==> config.mk <==
export PLATFORM = ihp-sg13g2
export DESIGN_NAME = temp_averager_flat
export DESIGN_NICKNAME = d
export VERILOG_FILES = /design/src/rtl/temp_averager_pkg.sv /design/src/rtl/temp_averager_if.sv /design/src/rtl/temp_averager_stall_timer.sv /design/src/rtl/temp_averager.sv /design/src/flat_wrapper.sv
export SDC_FILE = /design/constraint.sdc
export NUM_CORES = 1
export LEC_CHECK = 0
export BUFFER_PORTS_ARGS = -buffer_cell sg13g2_buf_1
export CORE_UTILIZATION = 56
export DETAILED_ROUTE_END_ITERATION = 8
export HOLD_SLACK_MARGIN = 0.02
export PLACE_DENSITY_LB_ADDON = 0.3
export SYNTH_ARGS = -nofsm -noshare
export SYNTH_HDL_FRONTEND = slang
export SYNTH_SLANG_ARGS = --single-unit
==> constraint.sdc <==
create_clock -name ACLK -period 4.45 [get_ports ACLK]
set_input_delay 0.89 -clock ACLK [delete_from_list [all_inputs] [get_ports ACLK]]
set_output_delay 0.89 -clock ACLK [all_outputs]
set_load 0.05 [all_outputs]
==> src/rtl/temp_averager_pkg.sv <==
// Shared definitions for the temperature averager: state encoding,
// ADC word width and the code-per-degree scale of the sensor path.
package temp_averager_pkg;

    localparam int ADC_W         = 12;
    localparam int TEMP_SCALE    = 68;
    localparam int LIMIT_CELSIUS = 40;
    localparam int DEFAULT_LIMIT = LIMIT_CELSIUS * TEMP_SCALE;

    typedef enum logic [1:0] {
        ST_IDLE   = 2'd0,
        ST_ACCUM  = 2'd1,
        ST_UPDATE = 2'd2
    } state_e;

endpackage

==> src/rtl/temp_averager_if.sv <==
// Sample stream in, averaged temperature and status out.
// master = material system / ADC side, slave = averager.
interface temp_averager_if;
    import temp_averager_pkg::*;

    logic             enable;
    logic             adcValid;
    logic [ADC_W-1:0] adcData;
    logic [ADC_W-1:0] digitalTemp;
    logic             ready;
    logic             timeoutErr;
    logic             overTemp;

    modport master (
        output enable, adcValid, adcData,
        input  digitalTemp, ready, timeoutErr, overTemp
    );

    modport slave (
        input  enable, adcValid, adcData,
        output digitalTemp, ready, timeoutErr, overTemp
    );

endinterface

==> src/rtl/temp_averager_stall_timer.sv <==
// Counts cycles without a sample; tc fires on the cycle whose edge would
// bring the count to TIMEOUT, and the counter restarts from zero there.
module stall_timer
    import temp_averager_pkg::*;
#(
    parameter int TIMEOUT = 50
) (
    input  logic ACLK,
    input  logic ARESETN,
    input  logic clear,
    input  logic cnt_en,
    output logic tc
);

    localparam int CW = $clog2(TIMEOUT + 1);

    logic [CW-1:0] count_q, count_d;

    assign tc = cnt_en && !clear && (count_q == CW'(TIMEOUT - 1));

    always_comb begin
        count_d = count_q;
        if (clear || tc) begin
            count_d = '0;
        end else if (cnt_en) begin
            count_d = count_q + 1'b1;
        end
    end

    always_ff @(posedge ACLK or negedge ARESETN) begin
        if (!ARESETN) begin
            count_q <= '0;
        end else begin
            count_q <= count_d;
        end
    end

endmodule

==> src/rtl/temp_averager.sv <==
// Averages blocks of 2^NUM_LOG2 ADC temperature samples, flags over-temperature
// and reports a sticky error when the sample stream stalls.
module temp_averager
    import temp_averager_pkg::*;
#(
    parameter int NUM_LOG2   = 3,
    parameter int TIMEOUT    = 50,
    parameter int TEMP_LIMIT = DEFAULT_LIMIT
) (
    input  logic            ACLK,
    input  logic            ARESETN,
    temp_averager_if.slave  bus
);

    localparam int                 ACC_W      = ADC_W + NUM_LOG2;
    localparam logic [ADC_W:0]     LIMIT_CODE = (ADC_W + 1)'(TEMP_LIMIT);

    state_e                state_q, state_d;
    logic [ACC_W-1:0]      acc_q, acc_d;
    logic [NUM_LOG2-1:0]   cnt_q, cnt_d;
    logic [ADC_W-1:0]      temp_q, temp_d;
    logic                  ready_q, ready_d;
    logic                  err_q, err_d;
    logic                  over_q, over_d;

    logic                  timer_clear;
    logic                  timer_en;
    logic                  timer_tc;
    logic [ACC_W-1:0]      acc_sum;
    logic [ADC_W-1:0]      avg;

    assign acc_sum = acc_q + ACC_W'(bus.adcData);
    assign avg     = ADC_W'(acc_q >> NUM_LOG2);

    // Outside ACCUM the timer is held clear, so every entry to ACCUM starts at zero.
    assign timer_clear = (state_q != ST_ACCUM) || bus.adcValid;
    assign timer_en    = (state_q == ST_ACCUM) && bus.enable;

    stall_timer #(
        .TIMEOUT (TIMEOUT)
    ) u_stall_timer (
        .ACLK    (ACLK),
        .ARESETN (ARESETN),
        .clear   (timer_clear),
        .cnt_en  (timer_en),
        .tc      (timer_tc)
    );

    always_comb begin
        state_d = state_q;
        acc_d   = acc_q;
        cnt_d   = cnt_q;
        temp_d  = temp_q;
        ready_d = ready_q;
        err_d   = err_q;
        over_d  = over_q;

        case (state_q)
            ST_IDLE: begin
                acc_d = '0;
                cnt_d = '0;
                if (bus.enable) begin
                    state_d = ST_ACCUM;
                end
            end

            ST_ACCUM: begin
                // Dropping enable outranks a coincident sample and any timeout.
                if (!bus.enable) begin
                    state_d = ST_IDLE;
                    acc_d   = '0;
                    cnt_d   = '0;
                end else if (bus.adcValid) begin
                    acc_d = acc_sum;
                    cnt_d = cnt_q + 1'b1;
                    if (cnt_q == '1) begin
                        state_d = ST_UPDATE;
                    end
                end else if (timer_tc) begin
                    err_d   = 1'b1;
                    ready_d = 1'b0;
                    acc_d   = '0;
                    cnt_d   = '0;
                end
            end

            ST_UPDATE: begin
                temp_d  = avg;
                ready_d = 1'b1;
                err_d   = 1'b0;
                over_d  = ({1'b0, avg} >= LIMIT_CODE);
                acc_d   = '0;
                cnt_d   = '0;
                state_d = bus.enable ? ST_ACCUM : ST_IDLE;
            end

            default: begin
                state_d = ST_IDLE;
                acc_d   = '0;
                cnt_d   = '0;
            end
        endcase
    end

    always_ff @(posedge ACLK or negedge ARESETN) begin
        if (!ARESETN) begin
            state_q <= ST_IDLE;
            acc_q   <= '0;
            cnt_q   <= '0;
            temp_q  <= '0;
            ready_q <= 1'b0;
            err_q   <= 1'b0;
            over_q  <= 1'b0;
        end else begin
            state_q <= state_d;
            acc_q   <= acc_d;
            cnt_q   <= cnt_d;
            temp_q  <= temp_d;
            ready_q <= ready_d;
            err_q   <= err_d;
            over_q  <= over_d;
        end
    end

    assign bus.digitalTemp = temp_q;
    assign bus.ready       = ready_q;
    assign bus.timeoutErr  = err_q;
    assign bus.overTemp    = over_q;

endmodule

==> src/flat_wrapper.sv <==
// flat-port wrapper written by rule: the top's interface ports become plain ports
module temp_averager_flat import temp_averager_pkg::*;
#(
    parameter int NUM_LOG2   = 3,
    parameter int TIMEOUT    = 50,
    parameter int TEMP_LIMIT = DEFAULT_LIMIT
)
  (ACLK, ARESETN, bus_enable, bus_adcValid, bus_adcData, bus_digitalTemp, bus_ready, bus_timeoutErr, bus_overTemp);
  temp_averager_if bus_i ();
  input  logic ACLK;
  input  logic ARESETN;
  input wire logic [$bits(bus_i.enable)-1:0] bus_enable;
  input wire logic [$bits(bus_i.adcValid)-1:0] bus_adcValid;
  input wire logic [$bits(bus_i.adcData)-1:0] bus_adcData;
  output wire logic [$bits(bus_i.digitalTemp)-1:0] bus_digitalTemp;
  output wire logic [$bits(bus_i.ready)-1:0] bus_ready;
  output wire logic [$bits(bus_i.timeoutErr)-1:0] bus_timeoutErr;
  output wire logic [$bits(bus_i.overTemp)-1:0] bus_overTemp;
  assign bus_i.enable = bus_enable;
  assign bus_i.adcValid = bus_adcValid;
  assign bus_i.adcData = bus_adcData;
  assign bus_digitalTemp = bus_i.digitalTemp;
  assign bus_ready = bus_i.ready;
  assign bus_timeoutErr = bus_i.timeoutErr;
  assign bus_overTemp = bus_i.overTemp;
  temp_averager #(.NUM_LOG2(NUM_LOG2), .TIMEOUT(TIMEOUT), .TEMP_LIMIT(TEMP_LIMIT)) u_core (.ACLK(ACLK), .ARESETN(ARESETN), .bus(bus_i));
endmodule
==> ihp-sg13g2_excerpts/config.mk <==
# Some lines of ihp-sg13g2/config.mk
# The design's config.mk overrides what is set with ?=.
export DONT_USE_CELLS += \
sg13g2_lgcp_1 \
sg13g2_sighold \
sg13g2_slgcp_1 \
sg13g2_dfrbp_2
export CORE_MARGIN ?= 17.5
export PLACE_DENSITY ?= 0.65
export MIN_ROUTING_LAYER    ?= Metal2
export MAX_ROUTING_LAYER    ?= Metal5
==> ihp-sg13g2_excerpts/tech.lef <==
# Some lines of ihp-sg13g2/lef/sg13g2_tech.lef
LAYER Metal1
  TYPE ROUTING ;
  DIRECTION HORIZONTAL ;
  PITCH 0.42 ;
  WIDTH 0.16 ;
END Metal1
LAYER Metal2
  TYPE ROUTING ;
  DIRECTION VERTICAL ;
  PITCH 0.48 ;
  WIDTH 0.20 ;
END Metal2
LAYER Metal3
  TYPE ROUTING ;
  DIRECTION HORIZONTAL ;
  PITCH 0.42 ;
  WIDTH 0.20 ;
END Metal3
LAYER Metal4
  TYPE ROUTING ;
  DIRECTION VERTICAL ;
  PITCH 0.48 ;
  WIDTH 0.20 ;
END Metal4
LAYER Metal5
  TYPE ROUTING ;
  DIRECTION HORIZONTAL ;
  PITCH 0.42 ;
  WIDTH 0.20 ;
END Metal5
# Some lines of ihp-sg13g2/lef/sg13g2_stdcell.lef
SITE CoreSite
  CLASS CORE ;
  SIZE 0.48 BY 3.78 ;
END CoreSite
==> ihp-sg13g2_excerpts/setRC.tcl <==
# Some lines of ihp-sg13g2/setRC.tcl
# Resistance in kohm and capacitance in pF, per um of wire. Final timing uses extracted values instead.
set_layer_rc -layer Metal2 -resistance 2.53519E-03 -capacitance 1.69121E-04
set_layer_rc -layer Metal3 -resistance 1.54329E-03 -capacitance 1.82832E-04
set_layer_rc -layer Metal4 -resistance 6.31424E-04 -capacitance 1.66454E-04
set_layer_rc -layer Metal5 -resistance 6.84051E-04 -capacitance 8.57431E-05
set_wire_rc -signal -resistance 2.07259E-03 -capacitance 1.73072E-04
set_wire_rc -clock -resistance 2.48603E-03 -capacitance 1.44812E-04
==> ihp-sg13g2_excerpts/cells.lib <==
/* Excerpt of the cell library that the flow read, with its values unchanged. It holds, for a
   selection of cell families, the type with the most total area after synthesis of the first run.
   It also covers part of the worst setup path after synthesis of the first run. Some of that path's
   arcs have their delay table, in full. Of an arc's conditions, only those that set its delay on
   the path are kept. Other cells, attributes and tables are omitted. */
/* ihp-sg13g2/lib/sg13g2_stdcell_typ_1p20V_25C.lib */
library (sg13g2_stdcell_typ_1p20V_25C) {
  delay_model : table_lookup;
  capacitive_load_unit (1,pf);
  leakage_power_unit : "1pW";
  time_unit : "1ns";
  voltage_unit : "1V";
  nom_temperature : 25;
  nom_voltage : 1.2;
  operating_conditions (sg13g2_stdcell_typ_1p20V_25C) {
    process : 1;
    temperature : 25;
    voltage : 1.2;
  }
  lu_table_template (TIMING_DELAY_7x7ds1) {
    variable_1 : input_net_transition;
    variable_2 : total_output_net_capacitance;
  }
  cell (sg13g2_a21oi_1) {
    area : 9.072;
    cell_leakage_power : 114.477;
    pin (Y) {
      direction : "output";
      function : "!((A1*A2)+B1)";
      max_capacitance : 0.3;
    }
    pin (A1) {
      direction : "input";
      capacitance : 0.00301392;
    }
    pin (A2) {
      direction : "input";
      capacitance : 0.00304949;
    }
    pin (B1) {
      direction : "input";
      capacitance : 0.00287829;
    }
  }
  cell (sg13g2_dfrbpq_1) {
    area : 48.9888;
    cell_leakage_power : 510.516;
    pin (Q) {
      direction : "output";
      function : "IQ";
      max_capacitance : 0.3;
    }
    pin (CLK) {
      direction : "input";
      capacitance : 0.00276968;
    }
    pin (D) {
      direction : "input";
      capacitance : 0.00141962;
    }
    pin (RESET_B) {
      direction : "input";
      capacitance : 0.00508666;
    }
    ff (IQ,IQN) {
      clear : "RESET_B'";
      clocked_on : "CLK";
      next_state : "D";
    }
  }
  cell (sg13g2_mux2_1) {
    area : 18.144;
    pin (X) {
      direction : "output";
      function : "(!S*A0)+(S*A1)";
      max_capacitance : 0.3;
      timing () {
        related_pin : "S";
        timing_sense : positive_unate;
        timing_type : combinational;
        when : "(!A0 * A1)";
        cell_rise (TIMING_DELAY_7x7ds1) {
          index_1 ("0.0186, 0.0966, 0.174, 0.3294, 0.6408, 1.263, 2.5074");
          index_2 ("0.001, 0.0234, 0.039, 0.0648, 0.108, 0.18, 0.3");
          values ( \
            "0.0808728, 0.150152, 0.193838, 0.265669, 0.385407, 0.584785, 0.916762", \
            "0.113414, 0.183284, 0.227079, 0.298858, 0.418772, 0.617998, 0.949924", \
            "0.136715, 0.207691, 0.251577, 0.32345, 0.443238, 0.642549, 0.974643", \
            "0.171314, 0.244714, 0.288712, 0.360701, 0.480434, 0.679789, 1.01169", \
            "0.219989, 0.299167, 0.343024, 0.41516, 0.53493, 0.734569, 1.06642", \
            "0.282658, 0.373902, 0.418993, 0.490737, 0.610973, 0.810027, 1.14211", \
            "0.36298, 0.472968, 0.520724, 0.594256, 0.714521, 0.914576, 1.24661" \
          );
        }
      }
    }
    pin (A0) {
      direction : "input";
      capacitance : 0.00278055;
    }
    pin (A1) {
      direction : "input";
      capacitance : 0.00288461;
    }
    pin (S) {
      direction : "input";
      capacitance : 0.00505031;
    }
  }
  cell (sg13g2_nand2_1) {
    area : 7.2576;
    cell_leakage_power : 81.2456;
    pin (Y) {
      direction : "output";
      function : "!(A*B)";
      max_capacitance : 0.3;
    }
    pin (A) {
      direction : "input";
      capacitance : 0.00288593;
    }
    pin (B) {
      direction : "input";
      capacitance : 0.00297812;
    }
  }
  cell (sg13g2_nand3_1) {
    area : 9.072;
    pin (Y) {
      direction : "output";
      function : "!(A*B*C)";
      max_capacitance : 0.3;
      timing () {
        related_pin : "B";
        timing_sense : negative_unate;
        timing_type : combinational;
        cell_fall (TIMING_DELAY_7x7ds1) {
          index_1 ("0.0186, 0.0966, 0.174, 0.3294, 0.6408, 1.263, 2.5074");
          index_2 ("0.001, 0.0234, 0.039, 0.0648, 0.108, 0.18, 0.3");
          values ( \
            "0.0533148, 0.188643, 0.281644, 0.435409, 0.692412, 1.12095, 1.83511", \
            "0.0793009, 0.223065, 0.316535, 0.470481, 0.727995, 1.15692, 1.87092", \
            "0.0964369, 0.254611, 0.349713, 0.504202, 0.761771, 1.19054, 1.9057", \
            "0.119542, 0.308527, 0.411013, 0.569884, 0.82877, 1.25777, 1.97299", \
            "0.151558, 0.395689, 0.514605, 0.689952, 0.960926, 1.39386, 2.10871", \
            "0.19783, 0.52577, 0.675432, 0.886294, 1.19177, 1.65365, 2.38264", \
            "0.268195, 0.709684, 0.911292, 1.18024, 1.55747, 2.09096, 2.88425" \
          );
        }
      }
    }
    pin (A) {
      direction : "input";
      capacitance : 0.00287977;
    }
    pin (B) {
      direction : "input";
      capacitance : 0.00300949;
    }
    pin (C) {
      direction : "input";
      capacitance : 0.00297917;
    }
  }
  cell (sg13g2_o21ai_1) {
    area : 9.072;
    cell_leakage_power : 126.64;
    pin (Y) {
      direction : "output";
      function : "!((A1+A2)*B1)";
      max_capacitance : 0.3;
    }
    pin (A1) {
      direction : "input";
      capacitance : 0.00337155;
    }
    pin (A2) {
      direction : "input";
      capacitance : 0.0033406;
    }
    pin (B1) {
      direction : "input";
      capacitance : 0.00320963;
    }
  }
}
; ---- Cells and area after synthesis of the first run, for the excerpt's cell types
[synth_cells_by_type]
columns = cell, count, area_um2
row1 = dfrbpq_1, 41, 2008.5
row2 = o21ai_1, 41, 372.0
row3 = nand2_1, 32, 232.2
row4 = a21oi_1, 23, 208.7
row5 = mux2_1, 10, 181.4
row6 = nand3_1, 10, 90.7
row7 = other types (21), 118, 1139.2
row8 = all cells, 275, 4232.8

; ---- Worst setup path after synthesis of the first run, arc by arc
; Ideal clock, no wire load.
[synth_path_start]
path_kind = input-to-reg
input_arrival_ns = 0.8900
[synth_arcs]
columns = cell, pins, edge_in_out, in_slew_ns, load_pF, cell_delay_ns, out_arrival_ns
row1 = nand3_1, B to Y, rise to fall, 0.0000, 0.0030, 0.0588, 0.9488
row2 = a221oi_1, A2 to Y, fall to rise, 0.0612, 0.0089, 0.2060, 1.1547
row3 = nor3_1, B to Y, rise to fall, 0.1800, 0.0054, 0.0895, 1.2442
row4 = o21ai_1, A2 to Y, fall to rise, 0.0590, 0.0219, 0.2237, 1.4679
row5 = mux2_1, S to X, rise to rise, 0.2477, 0.0031, 0.1599, 1.6278
row6 = nand4_1, B to Y, rise to fall, 0.0331, 0.0056, 0.1127, 1.7406
row7 = a21o_1, A2 to X, fall to fall, 0.0999, 0.0028, 0.1379, 1.8784
row8 = a21o_1, A2 to X, fall to fall, 0.0277, 0.0014, 0.1054, 1.9838
[synth_capture]
arrival_time_ns = 1.9838
t_required_ns = 4.3311
slack_ns = 2.3472

==> results of run 1 <==
==> state kept, by name, indices dropped and copies added, names as in the netlist <==
signal,cells
u_core.acc_q,15
u_core.bus.digitalTemp,12
u_core.bus.overTemp,1
u_core.bus.ready,1
u_core.bus.timeoutErr,1
u_core.cnt_q,3
u_core.state_q,2
u_core.u_stall_timer.count_q,6
==> metal layers <==
metal   vias up  track usage, %
Metal3       38            10.2
Metal4        0           0.161
Metal1     1092               -
Metal5        -               0
Metal2      880            18.2
==> worst max-delay path, delay by kind of cell <==
family	cells	cell delay [ns]
compound gates	4	0.79
simple gates	3	0.36
mux	1	0.18
buf+inv	1	0.11
==> cell families (layout without fill, tap and decap cells) <==
family,after synthesis,count (layout),share of synthesized area (%)
AO/OA/AOI/OAI,81,81,18.6
flip-flops,41,41,47.5
buffers and inverters,25,77,3.73
multiplexers,10,10,4.29
AND/OR/NAND/NOR,107,107,22.1
XOR/XNOR,11,11,3.77
==> power by group through the flow <==
stage,Sequential (mW),Clock [mW],Combinational (mW)
after floorplan,0.525,0,0.0469
after detailed placement,0.527,0,0.0692
final,0.521,0.165,0.0693
after global placement,0.527,0,0.0662
after CTS,0.521,0.169,0.0695
after global routing,0.522,0.182,0.0780
==> worst paths after layout <==
check / end / slack [ns] / depth (start not counted)
worst max-delay path: u_core.acc_q[9]$_DFFE_PN0P_ / 2.24 / 9
worst min-delay path: u_core.bus.digitalTemp[1]$_DFFE_PN0P_ / 0.28 / 2
worst max register to register: u_core.acc_q[9]$_DFFE_PN0P_ / 2.77 / 8
worst min register to register: u_core.bus.digitalTemp[1]$_DFFE_PN0P_ / 0.28 / 2
max in group asynchronous: u_core.bus.digitalTemp[3]$_DFFE_PN0P_ / 2.66 / 4
min in group asynchronous: u_core.u_stall_timer.count_q[0]$_DFFE_PN0P_ / 1.00 / 1
==> per-stage QoR <==
stage	util (%)	std cells	worst slack (ns)	area, µm²	hold slack (ns)
final	64.8	327	2.24	4660	0.283
after global routing	64.8	327	2.14	4660	0.293
after CTS	64.8	327	2.26	4660	0.283
after detailed placement	62.5	311	2.02	4490	0.271
after global placement	62.5	311	2.08	4490	0.267
after floorplan	-	275	2.35	4230	0.255
==> layout by cell type, fill, tap and decap left out, types with 5 or more instances in the layout <==
master / synthesis / routed
nand2b_1: 8 / 8
dfrbpq_1: 41 / 41
nand3b_1: 5 / 5
nor3_1: 10 / 10
buf_4: 0 / 9
a22oi_1: 6 / 6
mux2_1: 10 / 10
inv_1: 15 / 22
xor2_1: 6 / 6
a21oi_1: 23 / 23
nor2_1: 17 / 17
xnor2_1: 5 / 5
o21ai_1: 41 / 41
nand2_1: 32 / 32
nand4_1: 5 / 5
or2_1: 6 / 6
a21o_1: 9 / 9
nand3_1: 10 / 10
buf_1: 8 / 46
==> final cells by class <==
class / instances / share of cell area (%)
Clock buffer: 9 / 2.80
Clock inverter: 7 / 0.818
Inverter: 15 / 1.75
Sequential cell: 41 / 43.1
Timing Repair Buffer: 46 / 7.17
Multi-Input combinational cell: 209 / 44.4
==> reports/metrics.csv, run 1 <==
metric,value,unit
CP startpoint,bus_adcData[0],
register area,2010,µm²
min cycle time layout,2.21,ns
Final Hold Viols,0,
H-tree depth,3,
Filler cells,375,
nets@finish,338,
#FFs+latches synth,41,
DP HPWL,5.49,mm
Yosys cell types,27,
Metal2 Wirelength,3.85,mm
"slowest stage delay, CP",0.28,ns
Vias/cell,6.15,
max-fanout violation count,0,
Synth area leaders,"dfrbpq_1, o21ai_1, nand2_1, a21oi_1, mux2_1",
Core Region,7190,µm²
Critical Path Most Common Cell,a21o_1,
CTS Root Cell,buf_4,
worst path cell trace,buf_1 -> nand3_1 -> a221oi_1 -> nor3_1 -> o21ai_1 -> mux2_1 -> nand4_1 -> a21o_1 -> a21o_1,
Metal3 wire length,3.09,mm
Routed WL per cell,21.8,µm
dominant cell type by area after synthesis,dfrbpq_1,
drt first-iter violations,113,
CP max stage cell,o21ai_1,
Synth top cells by count,"dfrbpq_1, o21ai_1, nand2_1",
ANT cells,0,
combinational power share,9.2,%
total die area,14900,µm²
Initial Utilization,58.9,%
total power,0.755,mW
"Req. time, crit path",4.56,ns
Net Sw Frac,18.1,%
Post-CTS Hold Fix Bufs,0,
Critical Path Fanout Max,6,
fin crit share,49.6,%
outcome,"complete, no violations",
CTS max path bufs,2,
port buffer count,30,
peak supply drop,1.22,mV
vias in the first global route,2013,
Synth Area per Inst,15.4,µm²
area grow syn2layout,10.1,%
Total GRT Usage,6.91,%
"Clk Latency, worst-skew pair",0.23,ns
Mapped Area,4230,µm²
Syn. warnings,1,
# setup viols final,0,
grt ovf,0,
Routed WL,7.14,mm
HP Start,u_core.bus.digitalTemp[1]$_DFFE_PN0P_,
skew final,0.00713,ns
die width,122,µm
row cnt,22,
DRC Markers,0,
initial antenna violation count,0,
P_sw,0.136,mW
Metal4 wire len,204,µm
largest net degree at the start of global routing,9,
Max-cap violations,0,
uppermost layer routed,Metal4,
Pins Over Slew Limit,0,
clock share of power,21.8,%
Setup TNS,0,ns
CTS Sinks,41,
"antenna viol nets, final",0,
RSZ-0062 raised after global routing,no,
area of the multi-input gates,2070,µm²
Lkg Pwr,177,nW
DR pass1 iterations,4,
Startpoint Class,primary input,
Ports,31,
Worst EP arrival,2.32,ns
Reg2Reg Launch Point,u_core.acc_q[1]$_DFFE_PN0P_,
PwrDens,162,nW/µm²
Seq pwr share,69.0,%
TritonCTS clock tree,built,
worst-margin pin slew,0.496,ns
Synth top area share,47.5,%
"Top FF cell, synth",dfrbpq_1,
crit end category,flop,
CTS resizes,0,
Die Y,122,µm
Cells after Synth,275,
"Clk pin slew, worst setup/hold paths",0.04,ns
via count,2010,
TritonCTS Buffers,9,
ratio of cells with drive above 1 in the final layout,3.06,%
"Seq/Total Area, Yosys",47.5,%
Hold Crit Class,flop to flop,
Tap Cells,0,
Slew headroom,80.2,%
post-CTS setup buffers,0,
fmax,0.453,GHz
critical path class,primary input to flop,
internal power,0.618,mW
first-pass GRT wire length,11.6,mm
Placer Congestion,0.481,
Syn Nets,291,
Note: power is estimated with default switching activity, not from simulation.
==> run 2, diff against run 1 <==
--- a/config.mk
+++ b/config.mk
@@ -6,7 +6,7 @@
 export NUM_CORES = 1
 export LEC_CHECK = 0
 export BUFFER_PORTS_ARGS = -buffer_cell sg13g2_buf_1
-export CORE_UTILIZATION = 56
+export CORE_UTILIZATION = 52
 export DETAILED_ROUTE_END_ITERATION = 8
 export HOLD_SLACK_MARGIN = 0.02
 export PLACE_DENSITY_LB_ADDON = 0.3
==> constraint.sdc (replaced) <==
create_clock -name ACLK -period 1.86 [get_ports ACLK]
set_input_delay 0.372 -clock ACLK [delete_from_list [all_inputs] [get_ports ACLK]]
set_output_delay 0.372 -clock ACLK [all_outputs]
set_load 0.05 [all_outputs]
==> reports/metrics.csv, run 2 (synthesis results as in run 1) <==
metric,value,unit
CTS Root Cell,buf_4,
largest net degree at the start of global routing,9,
hold path depth,2,
total power,1.81,mW
Worst R2R Setup Slack,0.26,ns
Placer Congestion,0.457,
WP buf/inv,0,
Worst EP arrival,1.72,ns
Metal2 Wirelength,3.91,mm
"Req. time, crit path",1.97,ns
ANT cells,0,
HP Start,u_core.bus.digitalTemp[4]$_DFFE_PN0P_,
Die Y,125,µm
Lkg Pwr,213,nW
Ports,31,
max-fanout violation count,0,
"slowest stage delay, CP",0.25,ns
Tap Cells,0,
Filler cells,405,
via count,2102,
Core Region,7800,µm²
hold endpoint,u_core.bus.digitalTemp[4]$_DFFE_PN0P_,
nets@finish,347,
CP max stage cell,dfrbpq_1,
CTS resizes,0,
Vias/cell,6.26,
"commonest non-fill, non-tap cell in the layout",buf_1,
crit end category,flop,
Setup TNS,0,ns
fmax,0.624,GHz
die width,125,µm
TritonCTS clock tree,built,
DR pass1 iterations,4,
Routed WL per cell,21.8,µm
worst-margin pin slew,0.403,ns
Hold Crit Class,flop to flop,
row cnt,23,
Total GRT Usage,6.78,%
outcome,"complete, no violations",
reg-to-reg endpoint,u_core.acc_q[9]$_DFFE_PN0P_,
Initial Utilization,54.2,%
DRC Markers,0,
"antenna viol nets, final",0,
Metal3 wire length,3.26,mm
Startpoint Class,flop,
Reg2Reg Depth,8,
Metal4 wire len,150,µm
drt first-iter violations,152,
skew final,0.00474,ns
Top delay family on crit path,compound AO/OA/AOI/OAI gates,
Worst path depth,8,
# setup viols final,0,
most frequent cells in the layout,"buf_1, o21ai_1, dfrbpq_1",
"Clk Latency, worst-skew pair",0.22,ns
first-pass GRT wire length,12.4,mm
vias in the first global route,2103,
TritonCTS Buffers,9,
CTS max path bufs,2,
area grow syn2layout,11.7,%
H-tree depth,3,
post-CTS setup buffers,0,
Slew headroom,83.9,%
ratio of cells with drive above 1 in the final layout,3.87,%
PwrDens,382,nW/µm²
total die area,15700,µm²
"Clk pin slew, worst setup/hold paths",0.05,ns
peak supply drop,2.83,mV
Reg with most FFs,u_core.acc_q,
Pins Over Slew Limit,0,
Routed WL,7.32,mm
min cycle time layout,1.60,ns
port buffer count,30,
Reg2Reg Launch Point,u_core.acc_q[1]$_DFFE_PN0P_,
fin crit share,86.2,%
critical path class,flop to flop,
Critical Path Fanout Max,6,
grt ovf,0,
DP HPWL,5.78,mm
Post-CTS Hold Fix Bufs,0,
initial antenna violation count,0,
worst path cell trace,nand3_1 -> a221oi_1 -> nor3_1 -> o21ai_1 -> mux2_1 -> nand4_1 -> a21o_1 -> a21o_1,
RSZ-0062 raised after global routing,no,
CTS Sinks,41,
max reg flops,15,
Critical Path Most Common Cell,a21o_1,
Final Hold Viols,0,
Max-cap violations,0,
uppermost layer routed,Metal4,
[run 2: changes by cell type in the layout (fill, tap and decap cells not counted), sizes merged]
cell	delta
buf	+9
[run 2: area by class of cell]
class                      count  area (µm²)  share of cell area [%]
clock buffer                   9         131                    2.76
sequential                    41        2010                    42.5
inverter                      15        81.6                    1.73
timing repair buffer          55         405                    8.55
multi-input combinational    209        2070                    43.7
clock inverter                 7        38.1                   0.806
[run 2: per-stage QoR]
step / std cells / hold WS [ns] / util [%] / worst slack, ns / cell area, µm²
6_report: 336 / 0.282 / 60.6 / 0.258 / 4730
5_1_grt: 336 / 0.299 / 60.6 / 0.0669 / 4730
4_1_cts: 336 / 0.287 / 60.6 / 0.239 / 4730
3_5_place_dp: 320 / 0.275 / 58.5 / 0.0305 / 4560
3_3_place_gp: 320 / 0.266 / 58.5 / 0.0984 / 4560
2_1_floorplan: 275 / 0.255 / - / 0.275 / 4230
[run 2: worst min-delay path, delay by kind of cell (launching register included)]
kind	cells	cell delay [ns]
simple gates	1	0.04
compound gates	1	0.04
flops	1	0.18
[run 2: worst max path at each step]
| stage | start | endpoint | slack (ns) |
|---|---|---|---|
| 2_1_floorplan | bus_adcData[0] | u_core.acc_q[9]$_DFFE_PN0P_ | 0.28 |
| 3_3_place_gp | bus_adcData[0] | u_core.acc_q[9]$_DFFE_PN0P_ | 0.1 |
| 3_5_place_dp | bus_adcData[0] | u_core.acc_q[9]$_DFFE_PN0P_ | 0.03 |
| 4_1_cts | u_core.acc_q[0]$_DFFE_PN0P_ | u_core.acc_q[9]$_DFFE_PN0P_ | 0.24 |
| 5_1_grt | u_core.acc_q[1]$_DFFE_PN0P_ | u_core.acc_q[6]$_DFFE_PN0P_ | 0.07 |
| 6_report | u_core.acc_q[1]$_DFFE_PN0P_ | u_core.acc_q[9]$_DFFE_PN0P_ | 0.26 |
[run 2: per-layer routing]
metal   vias to the layer above  GRT usage, %
Metal2                      951          17.5
Metal3                       43          10.4
Metal4                        0        0.0913
Metal1                     1108             -
Metal5                        -             0
[run 2: where the power goes]
part           internal (mW)  total [mW]  switching, mW
logic                 0.0669       0.173          0.106
clock network          0.189       0.389          0.200
registers               1.23        1.25         0.0214
total                   1.48        1.81          0.327
==> run 3, diff against run 2 <==
--- a/config.mk
+++ b/config.mk
@@ -6,7 +6,9 @@
 export NUM_CORES = 1
 export LEC_CHECK = 0
 export BUFFER_PORTS_ARGS = -buffer_cell sg13g2_buf_1
-export CORE_UTILIZATION = 52
+export CELL_PAD_IN_SITES_DETAIL_PLACEMENT = 1
+export CELL_PAD_IN_SITES_GLOBAL_PLACEMENT = 2
+export CORE_UTILIZATION = 34
 export DETAILED_ROUTE_END_ITERATION = 8
 export HOLD_SLACK_MARGIN = 0.02
 export PLACE_DENSITY_LB_ADDON = 0.3
==> reports/metrics.csv, run 3 (synthesis results as in run 1) <==
metric,value,unit
port buffer count,30,
area grow syn2layout,11.8,%
Placer Congestion,0.473,
Total GRT Usage,5.70,%
ANT cells,0,
Core Region,12200,µm²
Lkg Pwr,452,nW
initial antenna violation count,0,
first-pass GRT wire length,13.9,mm
nets@finish,348,
RSZ-0062 raised after global routing,no,
Post-CTS Hold Fix Bufs,0,
worst-margin pin slew,0.346,ns
TritonCTS clock tree,built,
outcome,"complete, no violations",
Worst EP arrival,1.71,ns
Pins Over Slew Limit,0,
Finished Core Util,38.9,%
max-fanout violation count,0,
Routed WL per cell,24.6,µm
Metal4 wire len,148,µm
CTS resizes,0,
HP Start,u_core.bus.digitalTemp[5]$_DFFE_PN0P_,
Ports,31,
die width,147,µm
TritonCTS Buffers,9,
Max-cap violations,0,
Reg2Reg Depth,8,
Reg with most FFs,u_core.acc_q,
Metal3 wire length,3.70,mm
critical path class,flop to flop,
Metal2 Wirelength,4.42,mm
Critical Path Fanout Max,6,
largest net degree at the start of global routing,9,
Routed WL,8.29,mm
Worst R2R Setup Slack,0.26,ns
hold endpoint,u_core.bus.digitalTemp[5]$_DFFE_PN0P_,
CP startpoint,u_core.acc_q[0]$_DFFE_PN0P_,
via count,2073,
CTS Root Cell,buf_4,
Startpoint Class,flop,
# setup viols final,0,
H-tree depth,3,
skew final,0.00539,ns
Slew headroom,86.2,%
Reg2Reg Launch Point,u_core.acc_q[0]$_DFFE_PN0P_,
Tap Cells,0,
Vias/cell,6.15,
max reg flops,15,
CTS Sinks,41,
Final Hold Viols,0,
"commonest non-fill, non-tap cell in the layout",buf_1,
"antenna viol nets, final",0,
most frequent cells in the layout,"buf_1, o21ai_1, dfrbpq_1",
CTS max path bufs,2,
drt first-iter violations,71,
crit end category,flop,
Initial Utilization,34.8,%
Hold Crit Class,flop to flop,
Setup TNS,0,ns
DP HPWL,6.44,mm
vias in the first global route,2240,
DR pass1 iterations,4,
grt ovf,0,
Die Y,147,µm
"Clk Latency, worst-skew pair",0.23,ns
ratio of cells with drive above 1 in the final layout,3.26,%
hold path depth,2,
fmax,0.626,GHz
reg-to-reg endpoint,u_core.acc_q[9]$_DFFE_PN0P_,
"Req. time, crit path",1.97,ns
min cycle time layout,1.60,ns
total die area,21500,µm²
"Clk pin slew, worst setup/hold paths",0.05,ns
PwrDens,384,nW/µm²
fin crit share,85.8,%
peak supply drop,3.40,mV
row cnt,29,
DRC Markers,0,
post-CTS setup buffers,0,
-- run 3: cell count changes in the layout (fill, tap and decap cells not counted), sizes merged --
cell	previous run	this run
buf	64	65
-- run 3: where the power goes --
group          internal, mW  switching (mW)
registers              1.23          0.0218
clock network         0.189           0.208
logic                0.0672           0.106
-- run 3: layer usage --
layer / track usage [%] / vias up / part of all wire [%]
Metal1: - / 1113 / -
Metal4: 0 / 2 / 1.8
Metal5: 0 / - / 0.21
Metal2: 14.5 / 941 / 53
Metal3: 8.95 / 17 / 45
-- run 3: worst max-delay path, cell delays in order (launching register included) --
cell,delay (ns)
dfrbpq_1,0.24
nand3_1,0.10
a221oi_1,0.25
nor3_1,0.10
o21ai_1,0.23
mux2_1,0.16
nand4_1,0.14
a21o_1,0.15
a21o_1,0.11
-- run 3: how the worst max path moves through the flow --
stage               slack, ns                      endpoint
floorplan                0.28   u_core.acc_q[9]$_DFFE_PN0P_
detailed placement       0.06  u_core.acc_q[14]$_DFFE_PN0P_
finish                   0.26   u_core.acc_q[9]$_DFFE_PN0P_
CTS                      0.24   u_core.acc_q[9]$_DFFE_PN0P_
global placement         0.08   u_core.acc_q[9]$_DFFE_PN0P_
global route             0.05   u_core.acc_q[6]$_DFFE_PN0P_
-- run 3: cell type report --
cell class | count | area [µm²]
sequential | 41 | 2010
multi-input combinational | 209 | 2070
clock inverter | 7 | 38.1
inverter | 15 | 81.6
clock buffer | 9 | 131
timing repair buffer | 56 | 408
fill | 881 | 7420
-- run 3: through the flow --
stage | hold WS, ns | cell area [µm²] | power [mW] | worst slack [ns] | instances
after floorplan | 0.255 | 4230 | 1.37 | 0.275 | 275
after global placement | 0.270 | 4570 | 1.43 | 0.0763 | 321
after detailed placement | 0.274 | 4570 | 1.44 | 0.0565 | 321
after CTS | 0.287 | 4730 | 1.84 | 0.236 | 337
after global routing | 0.300 | 4730 | 1.90 | 0.0488 | 337
final | 0.284 | 4730 | 1.82 | 0.264 | 337
